**src/rtl/img_rsz_pxl_fwd.sv**
```systemverilog
// rtl/img_rsz_pxl_fwd.sv - resized pixel forwarder: streams executed blocks in raster order and flushes them
module img_rsz_pxl_fwd #(
    parameter int RSZ_IMG_WIDTH_SIZE   = 8,
    parameter int RSZ_IMG_HEIGHT_SIZE  = 8,
    parameter int RSZ_IMG_WIDTH_IDX_W  = $clog2(RSZ_IMG_WIDTH_SIZE),
    parameter int RSZ_IMG_HEIGHT_IDX_W = $clog2(RSZ_IMG_HEIGHT_SIZE),
    parameter int PXL_PRIM_COLOR_NUM   = 1,
    parameter int PXL_PRIM_COLOR_W     = 8,
    parameter int BLK_SUM_MAX_W        = 16
) (
    input  logic                                Clk,
    input  logic                                Reset,
    input  logic                                BlkIsExec [RSZ_IMG_HEIGHT_SIZE-1:0][RSZ_IMG_WIDTH_SIZE-1:0],
    input  logic [PXL_PRIM_COLOR_NUM-1:0][RSZ_IMG_HEIGHT_SIZE-1:0][RSZ_IMG_WIDTH_SIZE-1:0][BLK_SUM_MAX_W-1:0] FcBlkBuf,
    output logic [RSZ_IMG_WIDTH_SIZE-1:0]       FlushBlkXMsk,
    output logic [RSZ_IMG_HEIGHT_SIZE-1:0]      FlushBlkYMsk,
    output logic                                FlushVld,
    output logic [PXL_PRIM_COLOR_NUM-1:0][PXL_PRIM_COLOR_W-1:0] RszPxlData,
    output logic [RSZ_IMG_WIDTH_IDX_W-1:0]      RszPxlX,
    output logic [RSZ_IMG_HEIGHT_IDX_W-1:0]     RszPxlY,
    output logic                                RszPxlLast,
    output logic                                RszPxlVld,
    input  logic                                RszPxlRdy,
    output logic                                FrmDone
);

    localparam logic [RSZ_IMG_WIDTH_IDX_W-1:0]  X_LAST = RSZ_IMG_WIDTH_IDX_W'(RSZ_IMG_WIDTH_SIZE - 1);
    localparam logic [RSZ_IMG_HEIGHT_IDX_W-1:0] Y_LAST = RSZ_IMG_HEIGHT_IDX_W'(RSZ_IMG_HEIGHT_SIZE - 1);
    localparam logic [RSZ_IMG_WIDTH_SIZE-1:0]   X_ONE  = RSZ_IMG_WIDTH_SIZE'(1);
    localparam logic [RSZ_IMG_HEIGHT_SIZE-1:0]  Y_ONE  = RSZ_IMG_HEIGHT_SIZE'(1);

    typedef enum logic [0:0] {
        ST_WAIT = 1'b0,
        ST_SEND = 1'b1
    } state_t;

    state_t                                          state, state_nxt;
    logic [RSZ_IMG_WIDTH_IDX_W-1:0]                  cur_x, cur_x_nxt;
    logic [RSZ_IMG_HEIGHT_IDX_W-1:0]                 cur_y, cur_y_nxt;
    logic [PXL_PRIM_COLOR_NUM-1:0][PXL_PRIM_COLOR_W-1:0] data_nxt;
    logic [RSZ_IMG_WIDTH_IDX_W-1:0]                  pxl_x_nxt;
    logic [RSZ_IMG_HEIGHT_IDX_W-1:0]                 pxl_y_nxt;
    logic                                            last_nxt;
    logic                                            vld_nxt;
    logic                                            flush_vld_nxt;
    logic [RSZ_IMG_WIDTH_SIZE-1:0]                   xmsk_nxt;
    logic [RSZ_IMG_HEIGHT_SIZE-1:0]                  ymsk_nxt;
    logic                                            frm_done_nxt;
    logic                                            at_x_last;
    logic                                            at_y_last;

    assign at_x_last = (cur_x == X_LAST);
    assign at_y_last = (cur_y == Y_LAST);

    always_ff @(posedge Clk) begin
        if (Reset) begin
            state        <= ST_WAIT;
            cur_x        <= '0;
            cur_y        <= '0;
            RszPxlData   <= '0;
            RszPxlX      <= '0;
            RszPxlY      <= '0;
            RszPxlLast   <= 1'b0;
            RszPxlVld    <= 1'b0;
            FlushVld     <= 1'b0;
            FlushBlkXMsk <= '0;
            FlushBlkYMsk <= '0;
            FrmDone      <= 1'b0;
        end else begin
            state        <= state_nxt;
            cur_x        <= cur_x_nxt;
            cur_y        <= cur_y_nxt;
            RszPxlData   <= data_nxt;
            RszPxlX      <= pxl_x_nxt;
            RszPxlY      <= pxl_y_nxt;
            RszPxlLast   <= last_nxt;
            RszPxlVld    <= vld_nxt;
            FlushVld     <= flush_vld_nxt;
            FlushBlkXMsk <= xmsk_nxt;
            FlushBlkYMsk <= ymsk_nxt;
            FrmDone      <= frm_done_nxt;
        end
    end

    // Payload registers hold their value in SEND so the stream stays stable under backpressure;
    // flush strobe, masks and frame-done default to 0 so they are single-cycle pulses.
    always_comb begin
        state_nxt     = state;
        cur_x_nxt     = cur_x;
        cur_y_nxt     = cur_y;
        data_nxt      = RszPxlData;
        pxl_x_nxt     = RszPxlX;
        pxl_y_nxt     = RszPxlY;
        last_nxt      = RszPxlLast;
        vld_nxt       = RszPxlVld;
        flush_vld_nxt = 1'b0;
        xmsk_nxt      = '0;
        ymsk_nxt      = '0;
        frm_done_nxt  = 1'b0;
        unique case (state)
            ST_WAIT: begin
                if (BlkIsExec[cur_y][cur_x]) begin
                    for (int c = 0; c < PXL_PRIM_COLOR_NUM; c++) begin
                        data_nxt[c] = FcBlkBuf[c][cur_y][cur_x][PXL_PRIM_COLOR_W-1:0];
                    end
                    pxl_x_nxt = cur_x;
                    pxl_y_nxt = cur_y;
                    last_nxt  = at_x_last && at_y_last;
                    vld_nxt   = 1'b1;
                    state_nxt = ST_SEND;
                end
            end
            ST_SEND: begin
                if (RszPxlRdy) begin
                    vld_nxt       = 1'b0;
                    flush_vld_nxt = 1'b1;
                    xmsk_nxt      = X_ONE << cur_x;
                    ymsk_nxt      = Y_ONE << cur_y;
                    // Cursor moves past the flushed block now, so its flag (cleared a cycle later) is never re-read.
                    if (at_x_last) begin
                        cur_x_nxt = '0;
                        if (at_y_last) begin
                            cur_y_nxt    = '0;
                            frm_done_nxt = 1'b1;
                        end else begin
                            cur_y_nxt = cur_y + 1'b1;
                        end
                    end else begin
                        cur_x_nxt = cur_x + 1'b1;
                    end
                    state_nxt = ST_WAIT;
                end
            end
            default: state_nxt = ST_WAIT;
        endcase
    end

endmodule

```
**config.mk**
```make
export PLATFORM = asap7
export DESIGN_NAME = img_rsz_pxl_fwd
export DESIGN_NICKNAME = d
export VERILOG_FILES = /design/src/rtl/img_rsz_pxl_fwd.sv
export SDC_FILE = /design/constraint.sdc
export NUM_CORES = 1
export LEC_CHECK = 0
export BUFFER_PORTS_ARGS = -buffer_cell BUFx2_ASAP7_75t_R
export CORE_AREA = 1 1 37.7 37.9
export CORNER = WC
export DETAILED_ROUTE_END_ITERATION = 8
export DIE_AREA = 0 0 38.7 38.9
export GPL_ROUTABILITY_DRIVEN = 1
export PLACE_DENSITY = 0.42
export SLEW_MARGIN = 20
export SYNTH_ARGS = -nofsm -noshare
export SYNTH_HDL_FRONTEND = slang
export SYNTH_SLANG_ARGS = --single-unit
```
**constraint.sdc**
```tcl
# times in ps, capacitances in fF
create_clock -name Clk -period 770 [get_ports Clk]
set_input_delay 38.5 -clock Clk [delete_from_list [all_inputs] [get_ports Clk]]
set_output_delay 38.5 -clock Clk [all_outputs]
set_load 3 [all_outputs]
```
## Yosys cells after proc, flatten, opt, wreduce, memory -nomap -nowiden

Cells that the tools add are included.
Widths: inputs -> output; s select.

- Register bits: 41
- Input port bits: 1091
- Word-level logic and storage cells: 51

- Add/sub/neg operators: 2
- Magnitude comparators: 2
- Equal/unequal tests: 4
- Shifts and indexed selects: 2
- Multiplexer cells: 18
- Bitwise logic cells: 3
- Reductions and logical operators: 8

Operators by type and width:

| cell | count |
|---|---|
| $bmux 128 s3 | 1 |
| $mux 128 | 1 |
| $bmux 16 s3 | 1 |
| $bmux 8 s3 | 1 |
| $mux 8 | 2 |
| $shl 1x3->8 const A | 2 |
| $lt 3x4->1 const B | 2 |
| $mux 1 | 7 |
| $add 3x1->3 const B | 2 |
| $eq 3x3->1 const B | 2 |
| $mux 3 | 2 |
| $reduce_and 2->1 | 3 |
| $ne 2x2->1 const B | 2 |
| $pmux 1 s2 | 2 |
| $reduce_or 4->1 | 1 |
| $bmux 1 s3 | 1 |
| $not 1->1 | 3 |
| $reduce_and 3->1 | 1 |
| $reduce_or 3->1 | 1 |
| $reduce_or 2->1 | 1 |
| $logic_and 1x1->1 | 1 |

## Logic depth before layout (Yosys ltp)

Gate-level depths: netlist of the first run.

- Depth after elaboration: 6
- Mapped depth: 12
- Mapped depth without buffers: 8

## Worst setup path after synthesis of the first run

Ideal clock, no wire load.

- Kind: flip-flop to flip-flop
- From: register cur_y[0]
- To: register RszPxlLast
- Setup time: 28.3 ps
- Arrival: 529.8 ps
- Data required time: 741.7 ps
- Slack: 212.0 ps
- Cell stages (with the launch flop): 11
- Buffers on the path: 2
- Period minus slack after synthesis: 558.0 ps
- Cells stage by stage: DFFHQNx1 -> INVx2 -> BUFx2 -> AND3x1 -> AOI211x1 -> OR3x1 -> AND5x1 -> AOI211x1 -> BUFx6f -> AND5x1 -> OA21x2

- Word-level cells in the longest chain between the ends: 5
- Elaborated cells between the ends (all ways): 7
- Those cells by class: eq/ne (1); mux (4); reduce/logical (2)

RTL lines:

| what | RTL line | source |
|---|---|---|
| start: declaration | 39 | `logic [RSZ_IMG_HEIGHT_IDX_W-1:0] cur_y, cur_y_nxt;` |
| start signal: assignment | 72 | `cur_y <= cur_y_nxt;` |
| $bmux 8 s3 | 102 | `if (BlkIsExec[cur_y][cur_x]) begin` |
| $mux 8 (implied by the code) | 102 |  |
| $bmux 1 s3 | 102 |  |
| $mux 1 (implied by the code) | 102 |  |
| $reduce_and 2->1 (no line) | - |  |
| end signal: assignment | 76 | `RszPxlLast <= last_nxt;` |
| end: declaration | 21 | `output logic RszPxlLast,` |

Several ways; a longest one is shown, not always the timed one. The select of a mux whose other input is x is not followed.
A chain may end at the register's enable or synchronous reset.

## Final worst setup path of the first run

- From: register cur_y[1]
- To: register RszPxlX[0]

- Word-level cells in the longest chain between the ends: 5

RTL lines:

| what | RTL line | source |
|---|---|---|
| $bmux 8 s3 | 102 |  |
| $mux 8 (implied by the code) | 102 |  |
| $bmux 1 s3 | 102 |  |
| $mux 1 (implied by the code) | 102 |  |
| $reduce_and 2->1 (no line) | - |  |
| end signal: assignment | 74 | `RszPxlX <= pxl_x_nxt;` |
| end: declaration | 19 | `output logic [RSZ_IMG_WIDTH_IDX_W-1:0] RszPxlX,` |

Every way passes these cells. The select of a mux whose other input is x is not followed.

==> qor.yml, run 1 <==
timing:
  worst-slew-pin-transition_ps: 218
  max_slew_margin_pct: 32.0
  layout_min_cycle_time_ps: 681
  drv_slew: 0
  rsz0062_at_grt: "no"
  hold_violations: 0
  min_period_over_period_pct: 88.4
  whs_ps: 26.4
  finClkSkew_ps: 3.75
  setup_viol: 0
  tns_ps: 0
  max_freq_mhz: 1470
layout:
  fill_cells: 5618
  nets: 2725
  multi_input_area_um2: 83.8
  antenna_cells: 0
  regArea_um2: 12.1
  syn_to_final_growth_pct: 47.4
  drive_above_1_share_pct: 56.9
setup_path:
  slowest_stage: "DFFHQNx3"
  crit_chain: "BUFx6f -> AND2x2 -> AO21x1 -> AO221x1 -> NAND3x1 -> AND5x1 -> AOI211x1 -> BUFx6f -> BUFx2 -> NAND2x1 -> OA211x2"
  required_ps: 819
  end_kind: "flop"
  rrSetupSlack_ps: 89
  max_stage_delay_ps: 145
  arrival_ps: 730
  cp_common_cell: "BUFx6f"
  cp-start-kind: "flop"
  crit_buf_inv: 3
  crit_fanout: 34
  cp_top_family: "buffers and inverters"
  path_class: "reg2reg"
synth:
  synth_compound_area_share_pct: 50.5
  ys_ff_latch: 41
  synth_ff_type: "DFFHQNx1"
  syn_nets: 2174
  yosys_warnings: 1
  yosysSeqAreaShare_pct: 11.0
  synth-xor-area-share_pct: 0.294
  avgSynthCellArea_um2: 0.101
  synth_fa_ha_area_share_pct: 0
  synth_comb_area_leader: "compound AO/OA/AOI/OAI gates"
  syn-cell-area_um2: 109
  syn_inst: 1083
  ys_types: 35
  synthSimpleGateAreaFrac_pct: 26.0
  synthArstFlopShare_pct: 0
floorplanning:
  fp.dieArea_um2: 1510
  ios: 1125
  rows: 136
  start_util_pct: 8.10
  die_h_um: 38.9
  die_x_um: 38.7
  core_um2: 1350
detailed_routing:
  wl_m4_mm: 1.54
  drt_first_pass_iters: 4
  wl_m2_mm: 3.68
  m3_length_mm: 3.74
  routed_via_density: 6.96
  drtIter0Drc: 309
  vias: 13800
  drc: 0
  postRouteAntennaNets: 0
  wl_mm: 9.54
  wl_per_cell_um: 4.83
power:
  combPwrFrac_pct: 50.2
  irDropWorstVdd_mv: 1.09
  powerDensity_nw_per_um2: 1370
  p_seq_share_pct: 25.3
  p_leak_nw: 1970
  cell_internal_pwr_mw: 0.154
  p_sw_share_pct: 29.4
  p_clk_share_pct: 24.5
  p_sw_mw: 0.0648
placement:
  dp_hpwl_mm: 8.31
  portBuffers: 612
  gp_congestion: 0.598
global_routing:
  gr-usage-all-layers_pct: 7.26
  grt_pass1_vias: 12700
  grt_max_degree: 58
  grt-ovfl-total: 0
  grt_first_pass_wirelength_mm: 11.8
clock_network:
  postCtsSetupRepairBufs: 0
  postCtsResizedCells: 0
  cts-hold-fix-buffers: 0
  ctsLongestPathBuffers: 2
  cts_tree: "done"
  path_clk_slew_ps: 26
  numCtsBuffers: 5
  cts.htree.levels: 2
  cts_root_buf: "BUFx8"
  cts.sinks: 41
  clkLatencyLatePin_ps: 69
min_path:
  hold_class: "in2reg"
flow_run:
  drv_cap: 0
run_status:
  status: "finished, final reports clean"
final timing paths:
path | startpoint | endpoint | cells after the start
min reg2reg | RszPxlData[7] | RszPxlData[7] | 2
min | RszPxlRdy | state | 3
max reg2reg | cur_y[1] | RszPxlX[0] | 11
max | cur_y[1] | RszPxlX[0] | 11
synthesized netlist by cell type (all sizes together), types with 5 or more instances:
library cell / n / area [um2]
OAI22: 6 / 0.875
AOI211: 9 / 1.57
AO221: 52 / 7.58
AND2: 163 / 14.3
DFFHQN: 41 / 12.0
OA211: 59 / 6.88
OA21: 20 / 2.04
OR2: 5 / 0.437
NOR2: 12 / 1.11
OAI21: 7 / 0.816
NAND2: 68 / 5.95
OR4: 11 / 1.12
INV: 89 / 3.92
AOI221: 8 / 1.63
AO22: 14 / 1.84
AO21: 281 / 24.6
AO32: 55 / 6.42
AND3: 34 / 2.97
BUF: 119 / 9.37
OR3: 8 / 0.700
layer usage:
layer	up-vias	global-route usage (%)	part of all wire, %
M2	7245	15.4	39
M1	5077	-	-
M3	1135	12.3	39
M4	297	5.93	16
M7	-	0	0
M5	2	2.46	6.0
M6	0	0	0
stage by stage:
step | power, mW | instances | utilization [%] | area (um2) | setup slack (ps)
floorplan | 0.112 | 1083 | - | 109 | 212
global placement | 0.169 | 1968 | 11.8 | 159 | 83.2
finish | 0.221 | 1976 | 11.9 | 161 | 89.2
global route | 0.228 | 1976 | 11.9 | 161 | 60.5
detailed placement | 0.169 | 1968 | 11.8 | 159 | 84.5
CTS | 0.222 | 1976 | 11.9 | 161 | 84.0
layout by cell type (no fill, tap or decap), types with 11 or more instances in the layout:
cell type / count
OA21x2: 20
INVx1: 86
DFFHQNx1: 37
NAND2x1: 68
OR4x1: 11
AO221x1: 52
AO22x1: 14
AO21x1: 281
AO32x1: 55
NOR2x1: 11
AND2x2: 163
BUFx2: 642
OA211x2: 59
AND3x1: 34
cell type report:
| cell class | instances | area share (%) |
|---|---|---|
| Multi-Input combinational cell | 834 | 52.2 |
| Clock buffer | 8 | 1.07 |
| Sequential cell | 41 | 7.50 |
| Inverter | 89 | 2.50 |
| Timing Repair Buffer | 663 | 30.6 |
| Tap cell | 341 | 6.19 |
sequential cells by signal, indices dropped and copies added (netlist names):
signal        count
FlushVld          1
RszPxlData        8
RszPxlVld         1
FlushBlkYMsk      8
state             1
FrmDone           1
RszPxlLast        1
RszPxlX           3
cur_y             3
RszPxlY           3
FlushBlkXMsk      8
cur_x             3
worst register-to-register path: stages, from the launching register on:
cell and delay (ps):
DFFHQNx3 145, BUFx6f 72, AND2x2 63, AO21x1 34, AO221x1 50, NAND3x1 28, AND5x1 66, AOI211x1 23
BUFx6f 42, BUFx2 72, NAND2x1 24, OA211x2 44
cells by family (layout without fill, tap and decap cells):
family | after synthesis | in the layout
AOI/OAI and AO/OA | 517 | 517
and+or+nand+nor | 315 | 315
buffers and inverters | 208 | 760
DFF | 41 | 41
xor gates and xnor gates | 2 | 2
power groups by stage:
stage / Combinational (mW) / Clock (mW) / Sequential (mW)
floorplan: 0.0547 / 0 / 0.0571
global placement: 0.111 / 0 / 0.0576
detailed placement: 0.111 / 0 / 0.0576
CTS: 0.112 / 0.0547 / 0.0558
global route: 0.116 / 0.0559 / 0.0559
finish: 0.111 / 0.0541 / 0.0558
(Power assumes the default switching activity.)
==> run 2, diff against run 1 <==
Settings changed: PLACE_DENSITY 0.42 to 0.43.
Clock period 770 ps to 590 ps, I/O delays scaled along.
==> run 2 against run 1 <==
- the flow now finishes with violations (negative setup slack)
- clock-buffer cell count is 3 lower
- sequential share of layout area is 0.28 points lower
- largest power group unchanged
- critical path depth increased by 1
- sequential cell count unchanged
- non-clock buffer count grew 54
- sequential power increased by 30%
- first-iteration DRC count rose by 22%
- largest cell class unchanged
- clock power is 6.3% lower
- die area unchanged
- cell count rose by 2.7%
- maximum frequency increased by 13%
- wire length grew 1.2%
==> qor.yml, run 2 (synthesized netlist as in run 1, its figures left out) <==
setup_path:
  timing.rr.end: "RszPxlX[2]"
  cp-start-kind: "flop"
  path_class: "reg2reg"
  arrival_ps: 654
  reg2reg_from: "cur_y[1]"
  required_ps: 642
  end_kind: "flop"
  crit_fanout: 8
  reg2regPathDepth: 12
  rrSetupSlack_ps: -12
  crit_start: "cur_y[1]"
detailed_routing:
  wl_per_cell_um: 4.75
  wl_mm: 9.65
  postRouteAntennaNets: 0
  drtIter0Drc: 376
  drc: 0
  routed_via_density: 6.95
  drt_first_pass_iters: 4
  vias: 14100
clock_network:
  postCtsSetupRepairBufs: 0
  cts.sinks: 41
  clkLatencyLatePin_ps: 71
  cts.htree.levels: 2
  ctsLongestPathBuffers: 2
  cts_root_buf: "BUFx8"
  numCtsBuffers: 5
  path_clk_slew_ps: 26
  cts_tree: "done"
  cts-hold-fix-buffers: 0
power:
  p_sw_mw: 0.0885
  p_sw_share_pct: 32.4
  p_leak_nw: 2200
  p_clk_share_pct: 18.6
  p_seq_share_pct: 26.5
  powerDensity_nw_per_um2: 1640
  irDropWorstVdd_mv: 0.959
  combPwrFrac_pct: 54.9
  cell_internal_pwr_mw: 0.182
placement:
  dp_hpwl_mm: 8.64
  post-place-ws_ps: -24.5
  portBuffers: 612
  dpl_cell_area_um2: 165
  placed_cells: 2022
  gp_congestion: 0.599
timing:
  setup_viol: 15
  layout_min_cycle_time_ps: 602
  hold_violations: 0
  tns_ps: -89.4
  rsz0062_at_grt: "yes"
  min_period_over_period_pct: 102
  max_slew_margin_pct: 34.1
  worst-slew-pin-transition_ps: 211
  max_freq_mhz: 1660
  fin_ws_ps: -11.5
  drv_slew: 0
  finClkSkew_ps: 3.28
floorplanning:
  rows: 136
  start_util_pct: 8.10
  fp.dieArea_um2: 1510
  core_um2: 1350
  die_h_um: 38.9
  ios: 1125
  die_x_um: 38.7
run_status:
  violations: "negative setup slack"
  status: "finished, violations left"
layout:
  syn_to_final_growth_pct: 53.0
  final_common_cell: "BUFx2"
  nets: 2779
  fin_area_um2: 167
  most-common-layout-cells: "BUFx2 (655), AO21x1 (281), AND2x2 (162)"
  drive_above_1_share_pct: 58.3
  final_util_pct: 12.4
  biggestRegsByFlops: "FlushBlkXMsk x8, FlushBlkYMsk x8, RszPxlData x8"
  antenna_cells: 0
  finalNonFillerCells: 2030
global_routing:
  grt_first_pass_wirelength_mm: 11.9
  grt_pass1_vias: 12800
  gr-usage-all-layers_pct: 7.37
  grt_max_degree: 44
  grt-ovfl-total: 0
flow_run:
  drv_cap: 0
min_path:
  hold_class: "in2reg"
  whs_endpoint: "state"
  hold_depth: 3
  hp-start: "RszPxlRdy"
## run 2: layer usage
metal	vias up	GRT usage, %	wire length [um]
M3	1241	12.5	3790
M1	5185	-	-
M2	7375	15.2	3570
M6	0	0	0
M4	315	6.49	1720
M7	-	0	0
M5	2	2.53	572
## run 2: metrics by stage
step	total power, mW	hold slack [ps]
2_1_floorplan	0.145	55.0
5_1_grt	0.284	25.2
6_report	0.273	22.9
3_5_place_dp	0.226	104
4_1_cts	0.276	21.3
3_3_place_gp	0.226	103
## run 2: timing repair
item                                    in CTS  in global routing
endpoints found under the setup margin      16                 16
resized for setup                            6                  1
pin swaps                                    2                  0
## run 2: worst max-delay path by stage
stage,end,slack (ps)
after floorplan,RszPxlLast,32
after CTS,RszPxlX[2],-15
after global placement,RszPxlData[5],-27
final,RszPxlX[2],-12
after global routing,RszPxlX[1],-32
after detailed placement,RszPxlData[5],-25
## run 2: worst max-delay path, stage by stage (launching register included)
cell,delay [ps]
DFFHQNx3,120
BUFx6f,47
BUFx6f,34
AND2x2,31
AO21x1,34
AO221x1,50
NAND3x1,27
AND5x1,66
AOI211x1,22
BUFx6f,41
BUFx6f,39
NAND2x1,15
OA211x2,43
## run 2: cell type report
type | count | area [um2]
Clock buffer | 5 | 0.875
Clock inverter | 3 | 0.262
Fill cell | 5680 | 1180
Inverter | 89 | 4.02
Multi-Input combinational cell | 834 | 84.0
Sequential cell | 41 | 12.1
Tap cell | 341 | 9.94
Timing Repair Buffer | 717 | 55.8
## run 2: power groups by stage
stage	clock network, mW	logic [mW]	registers, mW
after floorplan	0	0.0710	0.0744
after global placement	0	0.151	0.0748
after detailed placement	0	0.151	0.0748
after CTS	0.0515	0.152	0.0725
after global routing	0.0536	0.158	0.0726
final	0.0507	0.150	0.0725
